<file path="src/rtl/seq_pkg.sv">
// seq_pkg: shared types and defaults for the sequence memory / playback slice.
//   seq_state_t : playback FSM states
//   seq_idx_t   : entry index at the default depth
//   max2()      : elaboration-time helper for counter sizing
package seq_pkg;

   localparam int SEQ_DATA_W = 8;
   localparam int SEQ_DEPTH  = 4;
   localparam int SEQ_IDX_W  = $clog2(SEQ_DEPTH);

   typedef logic [SEQ_IDX_W-1:0] seq_idx_t;

   typedef enum logic [1:0] {
      S_IDLE,
      S_SHOW,
      S_GAP,
      S_DONE
   } seq_state_t;

   function automatic int max2(input int a, input int b);
      return (a > b) ? a : b;
   endfunction

endpackage

</file>
<file path="src/rtl/seq_mem_regfile.sv">
// seq_mem_regfile: DEPTH x DATA_W register file with per-entry written flags.
//   wr_en/wr_idx/wr_data : one write per cycle, sets the entry's valid bit
//   clr                  : clears all valid bits (data untouched); a same-cycle
//                          write still sets its own bit
//   rd_idx/rd_data       : combinational random-access read
//   fetch_idx/fetch_data : combinational read used by the playback engine
//   valid                : per-entry written flags
module seq_mem_regfile
   import seq_pkg::*;
#(
   parameter int DATA_W = SEQ_DATA_W,
   parameter int DEPTH  = SEQ_DEPTH,
   parameter int IDX_W  = SEQ_IDX_W
) (
   input  logic              clk,
   input  logic              rst_n,
   input  logic              wr_en,
   input  logic [IDX_W-1:0]  wr_idx,
   input  logic [DATA_W-1:0] wr_data,
   input  logic              clr,
   input  logic [IDX_W-1:0]  rd_idx,
   output logic [DATA_W-1:0] rd_data,
   input  logic [IDX_W-1:0]  fetch_idx,
   output logic [DATA_W-1:0] fetch_data,
   output logic [DEPTH-1:0]  valid
);

   logic [DEPTH-1:0][DATA_W-1:0] mem;

   always_ff @(posedge clk or negedge rst_n) begin
      if (!rst_n) begin
         mem   <= '0;
         valid <= '0;
      end else begin
         for (int i = 0; i < DEPTH; i++) begin
            // Write wins over clear for its own entry.
            if (wr_en && (wr_idx == IDX_W'(i))) begin
               mem[i]   <= wr_data;
               valid[i] <= 1'b1;
            end else if (clr) begin
               valid[i] <= 1'b0;
            end
         end
      end
   end

   // Registered contents only: a same-cycle write is seen after the edge.
   assign rd_data    = mem[rd_idx];
   assign fetch_data = mem[fetch_idx];

endmodule

</file>
<file path="src/rtl/seq_mem_playback.sv">
// seq_mem_playback: four-entry sequence memory with random read and timed
// playback of the stored pattern.
//   MEM_IN/MEM_LOAD/MEM_LOAD_VAL : write port; MEM_CLR clears valid flags
//   RD_IDX/RD_DATA               : random-access read, MEM_VALID flags
//   en_PLAY/PLAY_LEN             : start/hold playback, length sampled at start
//   PLAY_OUT/PLAY_VALID/PLAY_IDX : displayed entry (0 when not showing)
//   complete_PLAY                : run finished, held until en_PLAY drops
module seq_mem_playback
   import seq_pkg::*;
#(
   parameter int DATA_W      = SEQ_DATA_W,
   parameter int DEPTH       = SEQ_DEPTH,
   parameter int IDX_W       = SEQ_IDX_W,
   parameter int HOLD_CYCLES = 4,
   parameter int GAP_CYCLES  = 2
) (
   input  logic              clk,
   input  logic              rst_n,
   input  logic [DATA_W-1:0] MEM_IN,
   input  logic              MEM_LOAD,
   input  logic [IDX_W-1:0]  MEM_LOAD_VAL,
   input  logic              MEM_CLR,
   input  logic [IDX_W-1:0]  RD_IDX,
   output logic [DATA_W-1:0] RD_DATA,
   output logic [DEPTH-1:0]  MEM_VALID,
   input  logic              en_PLAY,
   input  logic [IDX_W:0]    PLAY_LEN,
   output logic [DATA_W-1:0] PLAY_OUT,
   output logic              PLAY_VALID,
   output logic [IDX_W-1:0]  PLAY_IDX,
   output logic              complete_PLAY
);

   localparam int CNT_MAX = max2(HOLD_CYCLES, GAP_CYCLES);
   localparam int CNT_W   = (CNT_MAX > 1) ? $clog2(CNT_MAX) : 1;
   localparam logic [CNT_W-1:0] HOLD_LAST = CNT_W'(HOLD_CYCLES - 1);
   localparam logic [CNT_W-1:0] GAP_LAST  = CNT_W'(GAP_CYCLES - 1);
   localparam logic [IDX_W:0]   DEPTH_L   = (IDX_W+1)'(DEPTH);
   localparam logic [IDX_W:0]   ONE_L     = (IDX_W+1)'(1);

   seq_state_t        state;
   logic [CNT_W-1:0]  cnt;
   logic [IDX_W-1:0]  idx;
   logic [IDX_W-1:0]  last_idx;
   logic [IDX_W-1:0]  fetch_idx;
   logic [DATA_W-1:0] fetch_data;
   logic [IDX_W:0]    len_clamp;

   seq_mem_regfile #(
      .DATA_W (DATA_W),
      .DEPTH  (DEPTH),
      .IDX_W  (IDX_W)
   ) u_regfile (
      .clk        (clk),
      .rst_n      (rst_n),
      .wr_en      (MEM_LOAD),
      .wr_idx     (MEM_LOAD_VAL),
      .wr_data    (MEM_IN),
      .clr        (MEM_CLR),
      .rd_idx     (RD_IDX),
      .rd_data    (RD_DATA),
      .fetch_idx  (fetch_idx),
      .fetch_data (fetch_data),
      .valid      (MEM_VALID)
   );

   assign len_clamp = (PLAY_LEN > DEPTH_L) ? DEPTH_L : PLAY_LEN;

   // Entry that becomes visible on the next SHOW entry: 0 from IDLE, idx+1
   // from GAP. Captured into PLAY_OUT on that edge and held for the show.
   assign fetch_idx = (state == S_GAP) ? idx + IDX_W'(1) : '0;

   assign PLAY_IDX = idx;

   always_ff @(posedge clk or negedge rst_n) begin
      if (!rst_n) begin
         state         <= S_IDLE;
         cnt           <= '0;
         idx           <= '0;
         last_idx      <= '0;
         PLAY_OUT      <= '0;
         PLAY_VALID    <= 1'b0;
         complete_PLAY <= 1'b0;
      end else begin
         case (state)
            S_IDLE: begin
               if (en_PLAY) begin
                  cnt <= '0;
                  idx <= '0;
                  if (len_clamp == '0) begin
                     state         <= S_DONE;
                     complete_PLAY <= 1'b1;
                  end else begin
                     // len is 1..DEPTH here, so len-1 fits the index width.
                     last_idx   <= IDX_W'(len_clamp - ONE_L);
                     state      <= S_SHOW;
                     PLAY_OUT   <= fetch_data;
                     PLAY_VALID <= 1'b1;
                  end
               end
            end
            S_SHOW: begin
               if (!en_PLAY) begin
                  state      <= S_IDLE;
                  cnt        <= '0;
                  idx        <= '0;
                  PLAY_OUT   <= '0;
                  PLAY_VALID <= 1'b0;
               end else if (cnt == HOLD_LAST) begin
                  cnt        <= '0;
                  PLAY_OUT   <= '0;
                  PLAY_VALID <= 1'b0;
                  if (idx == last_idx) begin
                     state         <= S_DONE;
                     complete_PLAY <= 1'b1;
                  end else begin
                     state <= S_GAP;
                  end
               end else begin
                  cnt <= cnt + CNT_W'(1);
               end
            end
            S_GAP: begin
               if (!en_PLAY) begin
                  state <= S_IDLE;
                  cnt   <= '0;
                  idx   <= '0;
               end else if (cnt == GAP_LAST) begin
                  cnt        <= '0;
                  idx        <= fetch_idx;
                  state      <= S_SHOW;
                  PLAY_OUT   <= fetch_data;
                  PLAY_VALID <= 1'b1;
               end else begin
                  cnt <= cnt + CNT_W'(1);
               end
            end
            S_DONE: begin
               if (!en_PLAY) begin
                  state         <= S_IDLE;
                  idx           <= '0;
                  complete_PLAY <= 1'b0;
               end
            end
            default: state <= S_IDLE;
         endcase
      end
   end

endmodule

</file>
<file path="config.mk">
export PLATFORM = asap7
export DESIGN_NAME = seq_mem_playback
export DESIGN_NICKNAME = d
export VERILOG_FILES = /design/src/rtl/seq_pkg.sv /design/src/rtl/seq_mem_regfile.sv /design/src/rtl/seq_mem_playback.sv
export SDC_FILE = /design/constraint.sdc
export NUM_CORES = 1
export LEC_CHECK = 0
export BUFFER_PORTS_ARGS = -buffer_cell BUFx2_ASAP7_75t_R
export CAP_MARGIN = 20
export CORE_MARGIN = 1
export CORE_UTILIZATION = 59
export CORNER = WC
export CTS_CLUSTER_DIAMETER = 8
export CTS_CLUSTER_SIZE = 28
export DETAILED_ROUTE_END_ITERATION = 10
export PLACE_DENSITY = 0.81
export SYNTH_ARGS = -nofsm -noshare
export SYNTH_HDL_FRONTEND = slang
export SYNTH_SLANG_ARGS = --single-unit
</file>
<file path="constraint.sdc">
# times in ps, capacitances in fF
create_clock -name clk -period 490 [get_ports clk]
set_input_delay 73.5 -clock clk [delete_from_list [all_inputs] [get_ports clk]]
set_output_delay 73.5 -clock clk [all_outputs]
set_load 2 [all_outputs]
</file>
---- Word level (Yosys, flattened, before mapping) ----
Cells that the tools add are included.
storage, ports and cells
  register bits after elaboration ......... 54
  input bits .............................. 20
  output and inout port bits .............. 24
  logic and storage cells ................. 113
operators by class
  add/subtract/negate cells ............... 3
  $lt $le $gt $ge ......................... 3
  equal/unequal tests ..................... 21
  multiplexer cells ....................... 50
  bitwise logic cells ..................... 1
  reductions and logical operators ........ 20
operator list
  cell                                                   number
  2-to-1 mux 8 bit                                       8
  binary-select mux 8 bit (select 2 bit)                 2
  2-to-1 mux 2 bit                                       15
  case mux 8 bit (3 select lines)                        1
  2-to-1 mux 1 bit                                       18
  inequality test 2 bit (second input constant)          9
  case mux 2 bit (3 select lines)                        2
  == test 2 bit (second input constant)                  5
  case mux 2 bit (4 select lines)                        1
  nonzero test 2 bit                                     4
  AND reduction 7 bit                                    1
  == test 2 x 1 -> 1 bit (second input constant)         3
  < comparator 2 x 3 -> 1 bit (second input constant)    2
  case mux 1 bit (3 select lines)                        2
  AND reduction 3 bit                                    2
  AND reduction 6 bit                                    1
  nonzero test 3 bit                                     2
  adder 2 x 1 -> 2 bit (second input constant)           2
  logical AND 1 bit                                      4
  logical NOT 2 bit                                      2
  AND reduction 4 bit                                    1
  greater-than comparator 3 bit (second input constant)  1
  logical NOT 3 bit                                      1
  2-to-1 mux 3 bit                                       1
  other kinds (8)                                        8

---- Logic depth before layout (Yosys ltp) ----
Gate-level depths: netlist of run 1.
  depth after elaboration ................. 7
  mapped depth ............................ 8
  depth with buffers taken out ............ 5

---- Hierarchy ----
Synthesis of run 1 repeated with hierarchy kept, for this count alone.
second synthesis, totals
  cell total of the unflattened synthesis .. 371
  area, all modules ....................... 47.706 um^2
by module, submodules not included
  module            times used  cells each  area each (um^2)  seq. area each (um^2)
  seq_mem_regfile   1           249         31.580            13.647
  seq_mem_playback  1           122         16.125            6.823

---- Worst setup path after synthesis of run 1 ----
OpenSTA, ideal clock, no wires.
  path type ............................... register -> register
  start point ............................. register idx[1], in the netlist PLAY_IDX[1]
  end point ............................... register PLAY_OUT[0]
  library setup time ...................... 39.9 ps
  data arrival time ....................... 362.7 ps
  data required time ...................... 450.1 ps
  path slack .............................. 87.4 ps
  cell stages (with the launch flop) ...... 7
  path buffers ............................ 1
  clock period less this slack ............ 402.6 ps
  path through ............................ DFFASRHQNx1 XNOR2x1 OR3x1 BUFx6f AO211x2 OA211x2 OAI22x1
on the way
  longest elaborated chain between the ends .. 7
  elaborated cells on any way between the ends .. 9
  those cells by class .................... add/sub (1); mux (8)
RTL lines
  what                                        RTL line                                         text
  from (decl)                                 seq_mem_playback.sv:43                           logic [IDX_W-1:0] idx;
  from (signal assigned)                      seq_mem_playback.sv:130                          idx <= fetch_idx;
  adder 2 x 1 -> 2 bit (*)                    seq_mem_playback.sv:71                           assign fetch_idx = (state == S_GAP) ? idx + IDX_W'(1) : '0;
  2-to-1 mux 2 bit (*)                        seq_mem_playback.sv:71
  binary-select mux 8 bit (select 2 bit) (*)  seq_mem_regfile.sv:49                            assign fetch_data = mem[fetch_idx];
  2-to-1 mux 8 bit (not written as such) (*)  seq_mem_regfile.sv:49
  2-to-1 mux 8 bit (on tied branches)         seq_mem_playback.sv:128, seq_mem_playback.sv:90
  2-to-1 mux 8 bit (on tied branches)         seq_mem_playback.sv:124, seq_mem_playback.sv:87
  case mux 8 bit (3 select lines) (*)         seq_mem_playback.sv:85                           case (state)
  to (signal assigned)                        seq_mem_playback.sv:97                           PLAY_OUT <= fetch_data;
  to (signal assigned)                        seq_mem_playback.sv:132                          PLAY_OUT <= fetch_data;
  to (decl)                                   seq_mem_playback.sv:28                           output logic [DATA_W-1:0] PLAY_OUT,
Mark *: on every way between the ends. The rest lies on a longest branch, timed or not. The select of a mux whose other input is x is not followed.
A chain may end at the register's enable or synchronous reset.

---- Final worst setup path of run 1 ----
  start point ............................. register u_regfile.mem[16] in the netlist's numbering
  end point ............................... output RD_DATA[0]
on the way
  longest elaborated chain between the ends .. 2
RTL lines
  what                                    RTL line                text
  from (decl)                             seq_mem_regfile.sv:28   logic [DEPTH-1:0][DATA_W-1:0] mem;
  from (signal, indexed assignment)       seq_mem_regfile.sv:38   mem[i] <= wr_data;
  binary-select mux 8 bit (select 2 bit)  seq_mem_regfile.sv:48   assign rd_data = mem[rd_idx];
  2-to-1 mux 8 bit (not written as such)  seq_mem_regfile.sv:48
  to (decl)                               seq_mem_playback.sv:24  output logic [DATA_W-1:0] RD_DATA,
No other way between the ends. The select of a mux whose other input is x is not followed.

==> results of run 1 <==
## kinds of logic (layout without fill, tap and decap cells)
logic type / count (synthesis) / after routing / share of synthesized area
XOR/XNOR: 4 / 4 / 0.01444
AND/OR/NAND/NOR: 99 / 99 / 0.1927
flip-flops: 54 / 54 / 0.4407
other: 1 / 54 / 0.0009416
AO/OA/AOI/OAI: 107 / 107 / 0.2552
buffers and inverters: 71 / 108 / 0.09605
## cells in the mapped netlist, drive strengths merged, types with 5 or more instances
master,instances
AO21,61
DFFASRHQN,54
INV,44
NOR2,44
BUF,27
OA211,14
AND2,13
NAND2,13
AND3,10
OAI22,8
OA21,7
AND4,5
OR3,5
## layer usage
metal	wire (um)	vias to the layer above	track usage	share of wire
M1	-	1240	-	-
M2	301	1755	0.2048	0.35
M3	418	254	0.1770	0.49
M4	93	48	0.02875	0.11
M5	40	0	0.03229	0.047
M6	0	0	0	0
M7	0	-	0	0
## what timing repair did
action                                 in CTS  in global routing
endpoints found under the hold margin       0                 10
hold buffers                                0                  4
setup endpoints to repair                   0                  0
## final cells by class
type,instances,area (sq um)
Clock buffer,7,0.7727
Fill cell,400,22.82
Clock inverter,1,0.07290
Tie cell,54,2.362
Multi-Input combinational cell,210,21.48
Timing Repair Buffer,56,4.155
Tap cell,64,1.866
Sequential cell,54,20.47
Inverter,44,2.056
## how the worst max path moves through the flow
stage | to | cells past startpoint
after floorplan | PLAY_OUT[0] | 6
after global placement | PLAY_OUT[3] | 6
final | RD_DATA[0] | 4
after CTS | RD_DATA[0] | 4
after global routing | RD_DATA[0] | 4
after detailed placement | PLAY_OUT[4] | 6
## critical path: stages (launching register included)
cell and delay [ps]:
DFFASRHQNx1 127, NAND2x1 21, OA211x2 61, AO21x1 36, BUFx2 34
## sequential cells by signal, summed over array words and instances, names as in the netlist
name / cells
PLAY_IDX: 2
last_idx: 2
u_regfile.valid: 4
cnt: 2
state: 2
complete_PLAY: 1
PLAY_OUT: 8
u_regfile.mem: 32
PLAY_VALID: 1
## power by group through the flow
stage	sequential [mW]	combinational (mW)	clock, mW
floorplan	0.122	0.0782	0
global placement	0.127	0.0919	0
detailed placement	0.127	0.0935	0
CTS	0.125	0.0938	0.0546
global route	0.126	0.0996	0.0571
finish	0.125	0.0942	0.0542
==> flow_summary.toml, run 1 <==
[timing]
period_share = 0.9022
worst_pin_slew_ps = 243.7
skew_ps = 10.28
setup_ws_ps = 47.93
setup_viol = 0
finalHoldViolCount = 0
fin_hold_ws_ps = 9.672
tns_ps = 0
min_period_ps = 442.1
max_freq_ghz = 2.262
slew_headroom = 0.2386
rsz0062_at_grt = "false"
slew_violations = 0

[synthesis]
synthDominantCellAreaShare = 0.4407
yosys.cell_types.count = 31
synth_area_sq_um = 46.45
netlist_instances = 336
synth_area_leader_cell = "DFFASRHQNx1"
yosysWarnings = 1
synth_area_per_cell_sq_um = 0.1382
ys_ff_latch = 54
ys.flop_type = "DFFASRHQNx1"
seq_area_frac_synth = 0.4407
synthArstFlopShare = 1.000
synth_area_leaders = "DFFASRHQNx1, AO21x1, NOR2x1"

[pwr]
ir_drop_mv = 1.623
switchingPower_uw = 95.29
p_per_area_nw_per_um2 = 5129
seqPwrFrac = 0.457
finalPower_uw = 273.0
sw_frac_of_total = 0.3490
p_leak_nw = 473.1
p_clk_frac = 0.198
cell_internal_pwr_uw = 177.3
power_frac_comb = 0.345

[route]
routed_wl_um = 853
via_count = 3297
routed_via_density = 6.729
detail_route.wl_per_cell_um = 1.741
ant_nets = 0
post-route-drc-count = 0
drtIter0Drc = 128
drt-pass1-iter-count = 4

[job]
drv_cap = 0

[placement]
placedCellCount = 478
place_hpwl_um = 653.4
gp_congestion = 0.5588
dpl_cell_area_sq_um = 52.09
preCtsSetupSlack_ps = 63.71
portBuffers = 43

[floorplanning]
start_util = 0.6108
die_w_um = 10.87
ioPinCount = 44
die-height_um = 10.87
num_rows = 32
dieArea_sq_um = 118.2
fp.coreArea_sq_um = 76.05

[clocking]
cts_num_sinks = 54
cts-resized-gates = 0
insertion_delay_ps = 89
cts_buffer_depth = 2
cts.clk_slew.worst_paths_ps = 77
post-cts-setup-buffers = 0
tritoncts = "built"
htreeDepth = 2
cts_root_buf = "BUFx2"
cts_inserted_buffers = 5

[setup_path]
r2r_start = "PLAY_IDX[0]"
path_max_fanout = 3
crit_start = "u_regfile.mem[16]"
r2r_cells = 6
critical_path_class = "flip-flop to output pin"
cp.arrival_ps = 369
r2r_slack_ps = 49
endpoint_kind = "output pin"
timing.rr.end = "PLAY_OUT[4]"
cp.required_ps = 417
startpoint_type = "flip-flop"

[finish]
final_common_cell = "AO21x1"
drive_gt1_frac = 0.2887
final_core_util = 0.7000
nets = 445
syn_to_final_growth_pct = 14.59
fin_cells = 490
diodes = 0
layout_common_cells = "AO21x1, BUFx2, DFFASRHQNx1, TIEHIx1, NOR2x1"
design_area_sq_um = 53.23

[hold_path]
holdPathStages = 2
hold_path.startpoint = "MEM_IN[6]"
holdPathEnd = "u_regfile.mem[6]"
hold_path_class = "input pin to flip-flop"

[global_routing]
overflow = 0
track_usage = 0.09012
grt_max_degree = 34
grt_pass1_vias = 2959
grt_pass1_wl_um = 1411

[status]
status = "finished clean"
Power figures use the tool's default switching activity.
==> run 2: changes to the inputs <==
- CORE_UTILIZATION: 59 -> 60
- CTS_BUF_LIST: unset -> BUFx8_ASAP7_75t_R
- PLACE_DENSITY: 0.81 -> 0.82
==> run 2 against run 1 <==
Effect of this change:
- count of clock-buffer cells in the layout is 2 lower
- sequential cell count is the same
- die area decreased by 1.4%
- clock power up 15%
- power increased by 2.9%
- via count shrank 2.8%
- critical path type is now flip-flop to flip-flop
- critical endpoint is now PLAY_OUT[3]
- largest power group unchanged
==> flow_summary.toml, run 2 (same netlist as run 1, synthesis figures left out) <==
[floorplanning]
die_w_um = 10.80
start_util = 0.6146
die-height_um = 10.80
ioPinCount = 44
dieArea_sq_um = 116.6
num_rows = 32
fp.coreArea_sq_um = 75.58

[setup_path]
startpoint_type = "flip-flop"
endpoint_kind = "flip-flop"
timing.rr.end = "PLAY_OUT[3]"
r2r_cells = 6
cp.required_ps = 525
r2r_start = "PLAY_IDX[0]"
slowest_delay_ps = 98
r2r_slack_ps = 57
cp.arrival_ps = 468
cp_top_family = "compound AO/OA/AOI/OAI gates"
critical_path_class = "flip-flop to flip-flop"
cp_cell_sequence = "BUFx2 -> INVx8 -> OR3x2 -> AO221x2 -> OA31x2 -> OAI22x1"
crit_buf_inv = 2
cp_slowest_cell = "DFFASRHQNx1"
critical_path_depth = 6
path_max_fanout = 12

[clocking]
cts.clk_slew.worst_paths_ps = 30
post-cts-setup-buffers = 0
cts_root_buf = "BUFx8"
cts-resized-gates = 0
cts_num_sinks = 54
cts_hold_buf = 0
cts_buffer_depth = 2
htreeDepth = 2
tritoncts = "built"
cts_inserted_buffers = 5
insertion_delay_ps = 71

[timing]
skew_ps = 4.191
worst_pin_slew_ps = 244.2
slew_violations = 0
setup_viol = 0
rsz0062_at_grt = "false"
period_share = 0.8843
max_freq_ghz = 2.308
min_period_ps = 433.3
finalHoldViolCount = 0
fin_hold_ws_ps = 30.84
tns_ps = 0
slew_headroom = 0.2368

[finish]
nets = 441
final_common_cell = "AO21x1"
diodes = 0
multi_input_area_sq_um = 21.48
reg_top3 = "u_regfile.mem (32), PLAY_OUT (8), u_regfile.valid (4)"
top_register = "u_regfile.mem"
largest_reg_flops = 32
seq_area_sq_um = 20.47
drive_gt1_frac = 0.2796
layout_common_cells = "AO21x1, DFFASRHQNx1, TIEHIx1"
syn_to_final_growth_pct = 14.41
fill_cells = 434

[pwr]
p_leak_nw = 474.5
finalPower_uw = 280.9
power_frac_comb = 0.333
seqPwrFrac = 0.446
switchingPower_uw = 96.48
ir_drop_mv = 1.730
cell_internal_pwr_uw = 184.0
sw_frac_of_total = 0.3435
p_per_area_nw_per_um2 = 5286
p_clk_frac = 0.221

[route]
detail_route.wl_per_cell_um = 1.733
wl_m2_um = 309
m4_length_um = 88
maxUsedRoutingLayer = "M5"
ant_nets = 0
wl_m3_um = 419
routed_via_density = 6.597
drtIter0Drc = 126
via_count = 3206
routed_wl_um = 842
post-route-drc-count = 0
drt-pass1-iter-count = 3

[global_routing]
overflow = 0
grt_max_degree = 33
track_usage = 0.09489
grt_pass1_wl_um = 1402
grt_pass1_vias = 2954

[hold_path]
hold_path_class = "input pin to asynchronous set/reset pin"

[status]
status = "finished clean"

[placement]
portBuffers = 43
gp_congestion = 0.5745
place_hpwl_um = 639.5

[job]
drv_cap = 0
run 2: cell count changes in the layout (fill, tap and decap cells not counted), sizes merged:
| cell | change |
|---|---|
| BUF | -6 |
| INV | +2 |
run 2: worst max path at each step:
stage | from | to | slack [ps]
after detailed placement | PLAY_IDX[0] | PLAY_OUT[3] | 61
after floorplan | PLAY_IDX[1] | PLAY_OUT[0] | 87
final | PLAY_IDX[0] | PLAY_OUT[3] | 57
after global routing | PLAY_IDX[0] | PLAY_OUT[3] | 48
after CTS | PLAY_IDX[0] | PLAY_OUT[3] | 59
after global placement | PLAY_IDX[0] | PLAY_OUT[3] | 71
run 2: routing by layer:
metal  track usage  vias to the layer above
M1               -                     1233
M2          0.2241                     1742
M3          0.1925                      201
M4         0.02282                       30
M5         0.02519                        0
M6               0                        0
M7               0                        -
run 2: final cells by class:
class,instances,area share
Clock buffer,5,0.01646
Clock inverter,3,0.003841
Sequential cell,54,0.3852
Multi-Input combinational cell,210,0.4041
Inverter,44,0.03868
Timing Repair Buffer,52,0.07215
Tie cell,54,0.04444
Tap cell,64,0.03512
run 2: per-stage QoR:
stage               cells  area [sq um]  utilization  worst slack (ps)
floorplan             389         48.77            -             87.40
global placement      478         52.07       0.6889             70.89
detailed placement    478         52.07       0.6889             61.31
CTS                   486         53.14       0.7031             58.93
global route          486         53.14       0.7031             47.55
finish                486         53.14       0.7031             56.67
run 2: power by group through the flow:
stage / registers (mW) / clock network (mW) / logic, mW
3_3_place_gp: 0.127 / 0 / 0.0919
4_1_cts: 0.125 / 0.0624 / 0.0936
5_1_grt: 0.127 / 0.0647 / 0.0988
6_report: 0.125 / 0.0622 / 0.0935
2_1_floorplan: 0.122 / 0 / 0.0782
3_5_place_dp: 0.127 / 0 / 0.0933
==> run 3: changes to the inputs <==
- ABC_AREA: unset -> 1
- CORE_UTILIZATION: 60 -> 61
- PLACE_DENSITY: 0.82 -> 0.83
==> run 3 against run 2 <==
Effect of this change:
- non-clock buffer count is the same
- global-route usage grew 0.095 points
- count of clock-buffer cells in the layout grew 1
- area after synthesis grew 11%
- synthesized cell count grew 16%
- combinational power grew to 2.5 times the previous value
- first-iteration DRC count shrank 34%
- power grew 58%
- critical endpoint is now PLAY_IDX[0]
==> flow_summary.toml, run 3 <==
[pwr]
switchingPower_uw = 200.4
ir_drop_mv = 2.622
sw_frac_of_total = 0.4505
cell_internal_pwr_uw = 243.9
finalPower_uw = 444.7
p_clk_frac = 0.147
seqPwrFrac = 0.328
power_frac_comb = 0.525
p_leak_nw = 506.7
p_per_area_nw_per_um2 = 7562

[timing]
finalHoldViolCount = 0
slew_violations = 0
worst_pin_slew_ps = 239.0
min_period_ps = 472.0
rsz0062_at_grt = "false"
period_share = 0.9632
setup_viol = 0
setup_ws_ps = 18.02
slew_headroom = 0.2532
max_freq_ghz = 2.119
tns_ps = 0
skew_ps = 4.021

[setup_path]
r2r_cells = 6
critical_path_class = "flip-flop to output pin"
path_max_fanout = 18
cp.arrival_ps = 398
r2r_slack_ps = 62
cp.required_ps = 417
endpoint_kind = "output pin"
startpoint_type = "flip-flop"
timing.rr.end = "PLAY_OUT[6]"
r2r_start = "state[1]"

[synthesis]
yosys.cell_types.count = 28
synth_area_per_cell_sq_um = 0.1324
synthTopCellsByCount = "AO21x1, INVx1, DFFASRHQNx1, NOR2x1, OAI21x1"
synth_area_leader_cell = "DFFASRHQNx1"
synth_area_leaders = "DFFASRHQNx1, AO21x1, NOR2x1"
seq_area_frac_synth = 0.3954
netlist_instances = 391
yosysMostFrequentCell = "AO21x1"
yosysWarnings = 1
ys.flop_type = "DFFASRHQNx1"
synthArstFlopShare = 1.000
synthDominantCellAreaShare = 0.3954
synth_area_sq_um = 51.77
ys_ff_latch = 54

[route]
wl_m2_um = 332
detail_route.wl_per_cell_um = 1.719
routed_wl_um = 942
drt-pass1-iter-count = 4
maxUsedRoutingLayer = "M5"
m4_length_um = 91
ant_nets = 0
routed_via_density = 6.522
post-route-drc-count = 0
via_count = 3574
drtIter0Drc = 83
wl_m3_um = 489

[global_routing]
overflow = 0
track_usage = 0.09584
grt_pass1_vias = 3331
grt_pass1_wl_um = 1561
grt_max_degree = 32

[floorplanning]
die-height_um = 11.21
num_rows = 33
start_util = 0.6330
die_w_um = 11.21
ioPinCount = 44
dieArea_sq_um = 125.7
fp.coreArea_sq_um = 81.79

[placement]
gp_congestion = 0.5399
preCtsSetupSlack_ps = 57.97
placedCellCount = 541
place_hpwl_um = 724.4
portBuffers = 43

[finish]
final_core_util = 0.7191
top_register = "u_regfile.mem"
reg_top3 = "u_regfile.mem (32), PLAY_OUT (8), u_regfile.valid (4)"
largest_reg_flops = 32
diodes = 0
final_common_cell = "AO21x1"
fin_cells = 548
syn_to_final_growth_pct = 13.60
layout_common_cells = "AO21x1, INVx1, DFFASRHQNx1, TIEHIx1, NOR2x1"
drive_gt1_frac = 0.1660
nets = 502

[clocking]
cts_root_buf = "BUFx8"
insertion_delay_ps = 71
tritoncts = "built"
cts_num_sinks = 54
cts_hold_buf = 0
cts_buffer_depth = 2
cts-resized-gates = 0
cts.clk_slew.worst_paths_ps = 28
cts_inserted_buffers = 5
htreeDepth = 2
post-cts-setup-buffers = 0

[hold_path]
hold_path_class = "input pin to asynchronous set/reset pin"

[status]
status = "finished clean"

[job]
drv_cap = 0
## run 3: changes by cell type after synthesis, sizes merged, moves of 6 or more
cell	delta
NAND2	+13
BUF	-6
OA211	-14
OAI22	-8
INV	+15
NOR2	+11
AO21	+10
AND2	-9
NAND3	+13
OAI21	+34
AOI21	+29
## run 3: power by group through the flow
stage               clock network (mW)  registers, mW  logic (mW)
finish                          0.0653          0.146       0.234
floorplan                            0          0.142       0.215
global placement                     0          0.147       0.230
detailed placement                   0          0.148       0.234
global route                    0.0683          0.147       0.247
CTS                             0.0652          0.146       0.235
## run 3: cell families after synthesis
logic type	count (synthesis)	share of synthesized area
other	1	0.0008448
flip-flops	54	0.3954
buffers and inverters	80	0.09547
AO/OA/AOI/OAI	141	0.2794
XOR/XNOR	3	0.009293
AND/OR/NAND/NOR	112	0.2197
## run 3: metal layers
metal	global-route usage	vias to the layer above
M1	-	1388
M2	0.2162	1911
M7	0	-
M4	0.02163	34
M6	0	0
M5	0.02446	0
M3	0.2042	241
## run 3: final cells by class
type,instances,area (sq um)
fill,432,22.98
clock inverter,1,0.07290
multi-input combinational,256,26.32
tap,66,1.925
timing repair buffer,52,3.864
inverter,59,2.756
sequential,54,20.47
clock buffer,6,1.050
tie,54,2.362
## run 3: worst max-delay path, stage by stage, from the launching register on
cell and delay, ps:
DFFASRHQNx1 127, INVx2 91, BUFx2 69, BUFx2 39
## run 3: stage by stage
step                cell area [sq um]  hold WS [ps]
detailed placement              57.69         85.81
floorplan                       54.09         45.25
CTS                             58.82         30.44
finish                          58.82         25.66
global placement                57.69         84.53
global route                    58.82         29.91
## run 3: how the worst max path moves through the flow
| stage | slack (ps) | to | start | cells past startpoint |
|---|---|---|---|---|
| 2_1_floorplan | 137 | PLAY_IDX[0] | state[0] | 7 |
| 3_3_place_gp | 63 | RD_DATA[0] | RD_IDX[0] | 6 |
| 3_5_place_dp | 58 | RD_DATA[6] | RD_IDX[0] | 6 |
| 4_1_cts | 20 | PLAY_IDX[0] | PLAY_IDX[0] | 3 |
| 5_1_grt | 10 | PLAY_IDX[0] | PLAY_IDX[0] | 3 |
| 6_report | 18 | PLAY_IDX[0] | PLAY_IDX[0] | 3 |
